File: src/rtl/mult_arbiter.sv
// mult_arbiter: shares one polynomial multiplier between NREQ requesters.
// Packet-granular round-robin grant on the joint p/u beat stream; a tag FIFO
// remembers each packet's owner so the z result packets return in issue order.
// Optional build macro: MULT_ARB_LEN_CHECK_EN adds a per-packet beat-count
// check that raises the sticky err flag on short or long packets.
module mult_arbiter #(
    parameter int unsigned NREQ = 2,
    parameter int unsigned N    = 4,
    parameter int unsigned QW   = 5,
    parameter int unsigned UW   = 1,
    parameter int unsigned TAGD = 4
) (
    input  logic               clk,
    input  logic               s_rst,
    input  logic [NREQ*QW-1:0] s_p_data,
    input  logic [NREQ*UW-1:0] s_u_data,
    input  logic [NREQ-1:0]    s_vld,
    input  logic [NREQ-1:0]    s_last,
    output logic [NREQ-1:0]    s_rdy,
    output logic [QW-1:0]      m_p_data,
    output logic [UW-1:0]      m_u_data,
    output logic               m_vld,
    output logic               m_last,
    input  logic               m_rdy,
    input  logic [QW-1:0]      r_data,
    input  logic               r_vld,
    input  logic               r_last,
    output logic               r_rdy,
    output logic [QW-1:0]      z_data,
    output logic [NREQ-1:0]    z_vld,
    output logic               z_last,
    input  logic [NREQ-1:0]    z_rdy,
    output logic               busy,
    output logic               err
);

    localparam int unsigned OW = (NREQ > 1) ? $clog2(NREQ) : 1;
    localparam int unsigned TW = (TAGD > 1) ? $clog2(TAGD) : 1;
    localparam int unsigned CW = $clog2(TAGD + 1);

    typedef enum logic {
        IDLE  = 1'b0,
        GRANT = 1'b1
    } state_t;

    state_t            state;
    logic [OW-1:0]     owner;
    logic [OW-1:0]     rr_ptr;
    logic [OW-1:0]     rr_next;
    logic              started;

    logic [OW-1:0]     tag_mem [TAGD];
    logic [TW-1:0]     wr_ptr;
    logic [TW-1:0]     rd_ptr;
    logic [CW-1:0]     count;
    logic [OW-1:0]     head;
    logic              tag_empty;
    logic              tag_full;

    logic [2*NREQ-1:0] vld_dbl;
    logic              any_vld;
    logic [OW-1:0]     winner;

    logic              fire;
    logic              push;
    logic              pop;

`ifdef MULT_ARB_LEN_CHECK_EN
    localparam int unsigned BW = $clog2(N + 1);
    logic [BW-1:0]     beat_cnt;
    logic [BW-1:0]     beat_n;
    assign beat_n = beat_cnt + BW'(1);
`endif

    assign tag_empty = (count == CW'(0));
    assign tag_full  = (count == CW'(TAGD));
    assign head      = tag_mem[rd_ptr];
    assign busy      = (state == GRANT) || !tag_empty;

    // Rotate valids so that bit 0 corresponds to the round-robin pointer.
    assign vld_dbl = {s_vld, s_vld} >> rr_ptr;
    assign any_vld = |s_vld;
    assign rr_next = (owner == OW'(NREQ - 1)) ? OW'(0) : owner + OW'(1);

    // Round-robin winner: first valid requester at or after rr_ptr.
    always_comb begin
        int   sum;
        logic found;
        sum    = 0;
        found  = 1'b0;
        winner = rr_ptr;
        for (int k = 0; k < int'(NREQ); k++) begin
            if (!found && vld_dbl[k]) begin
                found = 1'b1;
                sum   = int'(rr_ptr) + k;
                if (sum >= int'(NREQ)) begin
                    sum = sum - int'(NREQ);
                end
                winner = OW'(sum);
            end
        end
    end

    // Forward the owner's beat stream to the multiplier while granted.
    always_comb begin
        m_p_data = '0;
        m_u_data = '0;
        m_vld    = 1'b0;
        m_last   = 1'b0;
        s_rdy    = '0;
        if (state == GRANT) begin
            for (int k = 0; k < int'(NREQ); k++) begin
                if (owner == OW'(k)) begin
                    m_p_data = s_p_data[k*QW +: QW];
                    m_u_data = s_u_data[k*UW +: UW];
                    m_vld    = s_vld[k];
                    m_last   = s_last[k];
                    s_rdy[k] = m_rdy;
                end
            end
        end
    end

    // Route multiplier results to the requester named by the head tag.
    always_comb begin
        z_vld  = '0;
        r_rdy  = 1'b0;
        z_data = r_data;
        z_last = r_last && !tag_empty;
        if (!tag_empty) begin
            for (int k = 0; k < int'(NREQ); k++) begin
                if (head == OW'(k)) begin
                    z_vld[k] = r_vld;
                    r_rdy    = z_rdy[k];
                end
            end
        end
    end

    assign fire = m_vld && m_rdy;
    assign push = fire && !started;
    assign pop  = r_vld && r_rdy && r_last;

    // Grant FSM, round-robin pointer, tag FIFO and sticky error flag.
    always_ff @(posedge clk or posedge s_rst) begin
        if (s_rst) begin
            state   <= IDLE;
            owner   <= '0;
            rr_ptr  <= '0;
            started <= 1'b0;
            wr_ptr  <= '0;
            rd_ptr  <= '0;
            count   <= '0;
            err     <= 1'b0;
            for (int i = 0; i < int'(TAGD); i++) begin
                tag_mem[i] <= '0;
            end
`ifdef MULT_ARB_LEN_CHECK_EN
            beat_cnt <= '0;
`endif
        end else begin
            case (state)
                IDLE: begin
                    started <= 1'b0;
                    if (any_vld && !tag_full) begin
                        owner <= winner;
                        state <= GRANT;
                    end
                end
                GRANT: begin
                    if (fire) begin
                        started <= 1'b1;
                        if (m_last) begin
                            rr_ptr  <= rr_next;
                            started <= 1'b0;
                            state   <= IDLE;
                        end
                    end
                end
                default: state <= IDLE;
            endcase

            if (push) begin
                tag_mem[wr_ptr] <= owner;
                wr_ptr          <= wr_ptr + TW'(1);
            end
            if (pop) begin
                rd_ptr <= rd_ptr + TW'(1);
            end
            if (push && !pop) begin
                count <= count + CW'(1);
            end else if (pop && !push) begin
                count <= count - CW'(1);
            end

            // A result with no outstanding tag has nowhere to go.
            if (r_vld && tag_empty) begin
                err <= 1'b1;
            end

`ifdef MULT_ARB_LEN_CHECK_EN
            // Packet length must be exactly N beats.
            if (fire) begin
                if (m_last && (beat_n != BW'(N))) begin
                    err <= 1'b1;
                end
                if (!m_last && (beat_n == BW'(N))) begin
                    err <= 1'b1;
                end
                if (m_last) begin
                    beat_cnt <= '0;
                end else if (beat_cnt != BW'(N)) begin
                    beat_cnt <= beat_n;
                end
            end
`endif
        end
    end

endmodule

File: config.mk
export PLATFORM = asap7
export DESIGN_NAME = mult_arbiter
export DESIGN_NICKNAME = d
export VERILOG_FILES = /design/src/rtl/mult_arbiter.sv
export SDC_FILE = /design/constraint.sdc
export NUM_CORES = 1
export LEC_CHECK = 0
export ABC_AREA = 1
export ABC_CLOCK_PERIOD_IN_PS = 1082
export BUFFER_PORTS_ARGS = -buffer_cell BUFx4_ASAP7_75t_R
export CORE_MARGIN = 2.5
export CORE_UTILIZATION = 40
export CORNER = WC
export DETAILED_ROUTE_END_ITERATION = 7
export MAX_ROUTING_LAYER = M5
export PLACE_DENSITY = 0.7
export SKIP_CTS_REPAIR_TIMING = 1
export SLEW_MARGIN = 30
export SYNTH_ARGS = -nofsm -noshare
export SYNTH_HDL_FRONTEND = slang
export SYNTH_SLANG_ARGS = --single-unit
export TNS_END_PERCENT = 1
File: constraint.sdc
# times in ps, capacitances in fF
create_clock -name clk -period 1082 [get_ports clk]
set_input_delay 54.1 -clock clk [delete_from_list [all_inputs] [get_ports clk]]
set_output_delay 54.1 -clock clk [all_outputs]
set_load 3 [all_outputs]
==> results.txt, run 1 <==
status: finished, final reports clean
Req. time, crit path: 1028 ps
Hold Vio Cnt, Final: 0
cell mode on critical path: OAI21x1
CP peak stage delay: 161 ps
total wire length: 422 µm
GRT Util Overall: 4.91%
fraction of layout cells with a size suffix above 1: 37.6%
final instance area: 24.2 µm²
Clock Tree Buf Depth: 2
Synth top area share: 32.1%
Slew HR: 49.6%
vias in the first global route: 1,384
flop-to-flop setup slack: 595 ps
CP Launch Type: register
DP Cell Count: 238
max-cap violation count: 0
largest net degree at the start of global routing: 17
distinct cell type count after synthesis: 29
syn_area_per_cell: 0.128 µm²
worst hold path type: primary input to async pin
die height: 11.9 µm
Synth Cell Area: 18.9 µm²
Area Overhead vs Synth: 27.8%
CTS root buf: BUFx2
Synthesis Warnings: 1
Final Max Slew Viols: 0
vias: 1,329
Seq/Total Area, Yosys: 32.1%
Yosys top cell by area: DFFASRHQNx1
Setup Viol. Count Final: 0
clk slew on worst S/H paths: 49 ps
Post-DP Area: 23.8 µm²
Worst Tran Pin Value: 161 ps
Inserted Diodes: 0
Buffers on Ports: 38
CP max-delay cell: DFFASRHQNx1
CP Class: register to primary output
RSZ-0062 raised after global routing: no
P per Cell Area: 4820 nW/µm²
f_max: 1970 MHz
CP Max Fanout: 8
gp weighted congestion: 0.661
initial core utilization: 42.9%
most frequent cells in the layout: BUFx4 (38), INVx1 (22), NAND2x1 (17), DFFASRHQNx1 (16), TIEHIx1 (16)
DP HPWL: 371 µm
H-Tree Depth: 1
die area: 141 µm²
post-route insts no fill: 242
crit-path cells: INVx2 > OAI21x1 > NOR2x1 > OAI21x1 > AOI21x1 > BUFx4
Simple-Gate Fraction of Synth Area: 27.9%
Peak VDD IR: 0.000856 V
routed wl M3: 175 µm
DR vias/cell: 5.49
Die X: 11.9 µm
first-pass GRT wire length: 678 µm
clock skew: 8.15 ps
fin crit share: 46.8%
drt first pass iters: 4
Place WS: 597 ps
Antenna Violating Nets Remaining: 0
Crit. End Element: primary output
DR WL/cell: 1.74 µm
compound-cell area share of the yosys netlist: 22.3%
WHS: 15.9 ps
total power: 0.116 mW
# clock sinks: 16
Yosys reg bits: 16
Crit path max-delay family: flip-flops
WP data arrival: 453 ps
Adder-Cell Fraction of Synth Area: 0%
row count: 24
largest cells by area after synthesis: DFFASRHQNx1 (32%), NAND2x1 (7.9%), AOI21x1 (5.6%), INVx1 (5.3%), NOR2x1 (5.1%)
core area: 44.1 µm²
worst setup margin: 575 ps
FF-to-FF Start: rd_ptr[0]
Layout fillers: 258
DRC viols: 0
worst skew pair latency: 65 ps
TritonCTS buffer count: 3
Worst Setup SP: rd_ptr[0]
main combinational cell family by area after synthesis: simple AND/OR/NAND/NOR gates
Syn Inst Count: 148
M4 WL: 106 µm
CTS tree: done
Setup TNS: 0 ps
Buf+Inv Stages, Crit Path: 2
# IOs: 49
grt ovf: 0
Period minus WS final: 507 ps
wire length on M2: 133 µm
Final Util: 54.8%
DRT iter0 DRCs: 35
xor and xnor area share after synthesis: 5.17%
Final #Nets: 223
commonest non-fill, non-tap cell in the layout: BUFx4
P_leak: 237 nW
==> cells by family after synthesis <==
logic type,Yosys count
simple gates,51
other cells,1
xor+xnor,6
buf+inv,37
flops,16
compound gates,37
==> state kept, by name (all words and copies together) (netlist names), 2 cells and up <==
name,cells
rd_ptr,2
tag_mem,4
wr_ptr,2
count,3
==> final cells by class <==
| class | instances | area [µm²] | area share (%) |
|---|---|---|---|
| clock buffer | 4 | 0.394 | 1.63 |
| inverter | 26 | 1.25 | 5.19 |
| multi-input combinational | 94 | 10.5 | 43.3 |
| sequential | 16 | 6.07 | 25.1 |
| tap | 48 | 1.40 | 5.79 |
| tie | 16 | 0.700 | 2.90 |
| timing repair buffer | 38 | 3.88 | 16.1 |
==> cells in the mapped netlist <==
master and instances:
XOR2x2 5, OA21x2 5, NAND2x1 17, AO21x2 2, NOR2x2 4, NAND2x2 2
XNOR2x1 1, OA211x2 1, INVx2 1, NAND3x2 1, AND2x2 6, NAND3x1 2
INVx1 23, AO32x1 1, NOR2x1 11, AO22x2 1, TIEHIx1 1, BUFx2 7
AND4x1 3, NOR3x1 1, AOI21x1 9, OAI21x1 8, DFFASRHQNx1 16, INVx4 2
AO21x1 4, AO22x1 6, BUFx6f 4, OR3x1 2, AND3x1 2
==> routing by layer <==
layer  global-route usage (%)  share of wire (%)
M5                      0.591                1.7
M6                          -                  0
M7                          -                  0
M4                       4.92                 25
M3                       6.79                 41
M2                       6.43                 32
==> worst paths after layout <==
| kind | to | depth (start not counted) |
|---|---|---|
| max in group asynchronous | tag_mem[2] | 2 |
| setup / recovery | r_rdy | 6 |
| hold reg to reg | err | 2 |
| setup reg to reg | count[1] | 9 |
| min in group clk | err | 2 |
| hold / removal | rd_ptr[0] | 2 |
==> report_power, final <==
part / internal (mW) / total, mW / switching (mW)
registers: 0.0228 / 0.0338 / 0.0109
clock network: 0.00465 / 0.00901 / 0.00435
logic: 0.0347 / 0.0736 / 0.0388
==> worst register-to-register path, stage delays in order (launching register included) <==
cell         delay [ps]
DFFASRHQNx1         161
INVx2                48
OAI21x1              28
NOR2x1               27
OAI21x1              19
AOI21x1              44
NAND2x2              35
XOR2x2               64
NOR2x1               26
NOR2x2               17
Note: power is estimated with default switching activity, not from simulation.
==> run 2: changes to the inputs <==
--- a/config.mk
+++ b/config.mk
@@ -6,7 +6,7 @@
 export NUM_CORES = 1
 export LEC_CHECK = 0
 export ABC_AREA = 1
-export ABC_CLOCK_PERIOD_IN_PS = 1082
+export ABC_CLOCK_PERIOD_IN_PS = 470
 export BUFFER_PORTS_ARGS = -buffer_cell BUFx4_ASAP7_75t_R
 export CORE_MARGIN = 2.5
 export CORE_UTILIZATION = 40
==> constraint.sdc (replaced) <==
# times in ps, capacitances in fF
create_clock -name clk -period 470 [get_ports clk]
set_input_delay 23.5 -clock clk [delete_from_list [all_inputs] [get_ports clk]]
set_output_delay 23.5 -clock clk [all_outputs]
set_load 3 [all_outputs]
==> run 2 against run 1 <==
Die area unchanged. Register-to-register slack lost 560 ps. Sequential cell count did not move. Combinational power grew 150%. Highest routed layer unchanged. Via count is 1.8% higher. Critical path depth increased by 4. Setup slack got worse by 540 ps.
==> results.txt, run 2 (synthesized netlist as in run 1, its figures left out) <==
status: finished, final reports clean (unchanged)
Final #Nets: 229 (was 223)
fin crit share: 92.8%
Worst R2R Path Depth: 10 (was 9)
Post-DP Area: 24.1 µm² (was 23.8 µm²)
worst hold path type: primary input to register (was primary input to async pin)
CP peak stage delay: 92 ps (was 161 ps)
CP Class: register to register (was register to primary output)
CP Max Fanout: 7 (was 8)
commonest non-fill, non-tap cell in the layout: BUFx4 (unchanged)
grt ovf: 0 (unchanged)
row count: 24 (unchanged)
vias in the first global route: 1,312 (was 1,384)
Final Max Slew Viols: 0 (unchanged)
TritonCTS buffer count: 3 (unchanged)
# IOs: 49 (unchanged)
DR WL/cell: 1.72 µm (was 1.74 µm)
largest net degree at the start of global routing: 17 (unchanged)
flop-to-flop setup slack: 34 ps (was 595 ps)
WHS: 0.854 ps (was 15.9 ps)
crit-path cells: BUFx3 > INVx4 > NOR2x2 > NOR2x1 > OAI21x1 > AOI21x1 > NAND2x2 > XOR2x2 > NOR2x1 > NOR2x2 (was INVx2 > OAI21x1 > NOR2x1 > OAI21x1 > AOI21x1 > BUFx4)
Hold Vio Cnt, Final: 0 (unchanged)
Crit. End Element: register (was primary output)
initial core utilization: 42.9% (unchanged)
clock skew: 5.99 ps (was 8.15 ps)
Setup TNS: 0 ps (unchanged)
Slew HR: 64.7% (was 49.6%)
core area: 44.1 µm² (unchanged)
Buffers on Ports: 38 (unchanged)
Inserted Diodes: 0 (unchanged)
DRC viols: 0 (unchanged)
Setup Viol. Count Final: 0 (unchanged)
Layout fillers: 237 (was 258)
Peak VDD IR: 0.00195 V (was 0.000856 V)
Place WS: 36.9 ps (was 597 ps)
DP HPWL: 377 µm (was 371 µm)
Worst Tran Pin Value: 113 ps (was 161 ps)
Final Util: 55.5% (was 54.8%)
Die X: 11.9 µm (unchanged)
die area: 141 µm² (unchanged)
CTS root buf: BUFx2 (unchanged)
Top reg by flops: tag_mem (unchanged)
Antenna Violating Nets Remaining: 0 (unchanged)
total power: 0.266 mW (was 0.116 mW)
die height: 11.9 µm (unchanged)
P per Cell Area: 10,900 nW/µm² (was 4820 nW/µm²)
CTS tree: done (unchanged)
final instance area: 24.5 µm² (was 24.2 µm²)
WP data arrival: 476 ps (was 453 ps)
Worst Setup SP: rd_ptr[1] (was rd_ptr[0])
Period minus WS final: 436 ps
DP Cell Count: 242 (was 238)
vias: 1,353 (was 1,329)
DR vias/cell: 5.48 (was 5.49)
H-Tree Depth: 1 (unchanged)
clk slew on worst S/H paths: 43 ps (was 49 ps)
first-pass GRT wire length: 686 µm (was 678 µm)
worst r2r dst: count[1] (unchanged)
GRT Util Overall: 5.06% (was 4.91%)
P_leak: 241 nW (was 237 nW)
fraction of layout cells with a size suffix above 1: 39.2% (was 37.6%)
Area Overhead vs Synth: 29.3% (was 27.8%)
Clock Tree Buf Depth: 2 (unchanged)
# clock sinks: 16 (unchanged)
worst setup margin: 33.9 ps (was 575 ps)
Req. time, crit path: 509 ps (was 1028 ps)
max FFs per register: 4 (unchanged)
drt first pass iters: 4 (unchanged)
Top Registers: tag_mem x4, count x3 (unchanged)
post-route insts no fill: 247 (was 242)
max-cap violation count: 0 (unchanged)
worst skew pair latency: 65 ps (about the same)
CP Launch Type: register (unchanged)
f_max: 2290 MHz
critical path endpoint: count[1] (was r_rdy)
DRT iter0 DRCs: 13 (was 35)
CP max-delay cell: DFFASRHQNx1 (unchanged)
FF-to-FF Start: rd_ptr[1] (was rd_ptr[0])
total wire length: 424 µm (was 422 µm)
RSZ-0062 raised after global routing: no (unchanged)
most frequent cells in the layout: BUFx4 (38), INVx1 (22), NAND2x1 (17), DFFASRHQNx1 (16), TIEHIx1 (16) (unchanged)
gp weighted congestion: 0.595 (was 0.661)
## run 2: cell types whose count changed in the layout (fill, tap and decap cells not counted), sizes merged
cell / previous run / this run
BUF: 42 / 47
## run 2: report_power, final
| group | internal (mW) | switching [mW] | total (mW) |
|---|---|---|---|
| Clock | 0.00516 | 0.00956 | 0.0147 |
| Sequential | 0.0526 | 0.0165 | 0.0691 |
| Combinational | 0.0831 | 0.0984 | 0.182 |
## run 2: layout make-up
cell class / instances / area, µm² / area share (%)
Clock buffer: 3 / 0.219 / 0.894
Inverter: 26 / 1.25 / 5.13
Multi-Input combinational cell: 94 / 10.5 / 42.8
Sequential cell: 16 / 6.07 / 24.8
Tap cell: 48 / 1.40 / 5.72
Tie cell: 16 / 0.700 / 2.86
Timing Repair Buffer: 44 / 4.34 / 17.8
## run 2: worst min path at each step
stage	start	end	slack (ps)	depth (start not counted)
global route	s_vld[1]	owner	0.09	2
detailed placement	r_data[0]	z_data[0]	47	0
global placement	r_data[0]	z_data[0]	47	0
floorplan	r_vld	err	34	1
finish	s_vld[1]	owner	0.9	2
CTS	r_vld	err	-4	2
## run 2: metal layers
metal	global-route usage [%]	wire [µm]	vias up
M7	-	0	-
M6	-	0	0
M5	0.945	7	0
M4	4.80	98	19
M3	6.31	168	70
M2	7.33	150	713
M1	-	-	551
## run 2: critical path, delay by kind of cell (launching register included)
| kind | cells | cell delay [ps] |
|---|---|---|
| flip-flops | 1 | 92 |
| XOR/XNOR | 1 | 62 |
| AND/OR/NAND/NOR | 5 | 120 |
| AO/OA/AOI/OAI | 2 | 59 |
| buffers and inverters | 2 | 77 |
==> run 3: changes to the inputs <==
==> constraint.sdc (replaced) <==
# times in ps, capacitances in fF
create_clock -name clk -period 470 [get_ports clk]
set_input_delay 94 -clock clk [delete_from_list [all_inputs] [get_ports clk]]
set_output_delay 94 -clock clk [all_outputs]
set_load 3 [all_outputs]
==> run 3 against run 2 <==
The run now ends with negative setup slack unresolved. Sequential share of layout area shrank 0.25 points. Combinational power is 4% higher. Register-to-register slack got worse by 7 ps. Clock power fell by 3%. Maximum frequency down 8.0%. Critical path type is now register to primary output. Highest routed layer unchanged.
==> results.txt, run 3 (synthesized netlist as in run 1, its figures left out) <==
clock skew: 4.67 ps (was 5.99 ps)
Top Registers: tag_mem x4, count x3 (unchanged)
Req. time, crit path: 376 ps (was 509 ps)
Crit. End Element: primary output (was register)
max-cap violation count: 0 (unchanged)
CP Class: register to primary output (was register to register)
WP data arrival: 380 ps (was 476 ps)
Buffers on Ports: 38 (unchanged)
initial core utilization: 42.9% (unchanged)
Top reg by flops: tag_mem (unchanged)
Clock Tree Buf Depth: 2 (unchanged)
CP Max Fanout: 5 (was 7)
Final Max Slew Viols: 0 (unchanged)
CTS root buf: BUFx2 (unchanged)
Peak VDD IR: 0.00227 V (was 0.00195 V)
fin crit share: 101% (was 92.8%)
Final Util: 56.0% (was 55.5%)
commonest non-fill, non-tap cell in the layout: BUFx4 (unchanged)
Period minus WS final: 474 ps (was 436 ps)
P_leak: 247 nW (was 241 nW)
die height: 11.9 µm (unchanged)
FF-to-FF Start: rd_ptr[1] (unchanged)
flop-to-flop setup slack: 27 ps (was 34 ps)
Slew HR: 65.1% (was 64.7%)
row count: 24 (unchanged)
DRT iter0 DRCs: 22 (was 13)
DP HPWL: 362 µm (was 377 µm)
P per Cell Area: 11,000 nW/µm² (was 10,900 nW/µm²)
status: finished, violations left (was finished, final reports clean)
TritonCTS buffer count: 3 (unchanged)
vias in the first global route: 1,356 (was 1,312)
largest net degree at the start of global routing: 17 (unchanged)
fraction of layout cells with a size suffix above 1: 40.0% (was 39.2%)
RSZ-0062 raised after global routing: yes (was no)
# clock sinks: 16 (unchanged)
Die X: 11.9 µm (unchanged)
core area: 44.1 µm² (unchanged)
max FFs per register: 4 (unchanged)
worst r2r dst: count[1] (unchanged)
Worst Tran Pin Value: 112 ps (was 113 ps)
WHS: 61.5 ps (was 0.854 ps)
CTS tree: done (unchanged)
DR vias/cell: 5.41 (was 5.48)
worst hold path type: primary input to async pin (was primary input to register)
drt first pass iters: 2 (was 4)
Setup Viol. Count Final: 1 (was 0)
die area: 141 µm² (unchanged)
# IOs: 49 (unchanged)
grt ovf: 0 (unchanged)
DRC viols: 0 (unchanged)
Layout fillers: 238 (was 237)
GRT Util Overall: 4.76% (was 5.06%)
CP Launch Type: register (unchanged)
most frequent cells in the layout: BUFx4 (37), INVx1 (22), NAND2x1 (17), DFFASRHQNx1 (16), TIEHIx1 (16) (was BUFx4 (38), INVx1 (22), NAND2x1 (17), DFFASRHQNx1 (16), TIEHIx1 (16))
clk slew on worst S/H paths: 40 ps (was 43 ps)
Inserted Diodes: 0 (unchanged)
violated checks: negative setup slack
Antenna Violating Nets Remaining: 0 (unchanged)
f_max: 2110 MHz (was 2290 MHz)
H-Tree Depth: 1 (unchanged)
Hold Vio Cnt, Final: 0 (unchanged)
vias: 1,341 (was 1,353)
total wire length: 409 µm (was 424 µm)
worst skew pair latency: 62 ps (was 65 ps)
worst setup margin: -4.23 ps (was 33.9 ps)
gp weighted congestion: 0.590 (was 0.595)
total power: 0.272 mW (was 0.266 mW)
Worst R2R Path Depth: 11 (was 10)
first-pass GRT wire length: 651 µm (was 686 µm)
Final #Nets: 230 (was 229)
DR WL/cell: 1.65 µm (was 1.72 µm)
Area Overhead vs Synth: 30.6% (was 29.3%)
run 3: changes by cell type in the layout (fill, tap and decap cells not counted), sizes merged:
| cell | previous run | this run |
|---|---|---|
| BUF | 47 | 48 |
run 3: power by group:
part	switching, mW	internal, mW	leakage, nW	total [mW]
Combinational	0.100	0.0888	204	0.189
Clock	0.00905	0.00515	2.83	0.0142
Sequential	0.0165	0.0526	40.1	0.0691
run 3: worst max path at each step:
stage,slack [ps],endpoint,from,cells after the start
finish,-4,m_last,owner,5
global route,-15,m_last,owner,5
CTS,-25,m_last,owner,5
detailed placement,38,count[1],rd_ptr[1],10
global placement,43,count[1],rd_ptr[1],10
floorplan,36,count[1],rd_ptr[1],10
run 3: layout make-up:
cell class              instances  area (µm²)  share of cell area, %
repair buffers                 45        4.52                   18.3
multi-input cells              94        10.5                   42.7
well taps                      48        1.40                   5.67
flip-flops and latches         16        6.07                   24.6
clock buffers                   3       0.219                  0.885
tie cells                      16       0.700                   2.83
inverters                      26        1.25                   5.08
run 3: metrics by stage:
stage,area [µm²],setup WS [ps],TNS (ps),std cells
5_1_grt,24.7,-14.9,-36.6,248
2_1_floorplan,19.6,36.3,0,163
6_report,24.7,-4.23,-4.23,248
3_5_place_dp,24.1,37.7,0,242
4_1_cts,24.3,-24.6,-49.8,245
3_3_place_gp,24.1,43.4,0,242
run 3: worst max-delay path: stages (launching register included):
cell	delay, ps
DFFASRHQNx1	121
BUFx3	52
AND2x4	31
AO21x1	37
AND2x2	32
BUFx4	43
run 3: routing by layer:
layer / up-vias / routed length (µm) / part of all wire (%) / track usage [%]
M3: 91 / 162 / 40 / 6.03
M2: 684 / 144 / 35 / 6.77
M5: 0 / 3 / 0.73 / 0.739
M7: - / 0 / 0 / -
M4: 13 / 98 / 24 / 4.69
M6: 0 / 0 / 0 / -
M1: 553 / - / - / -
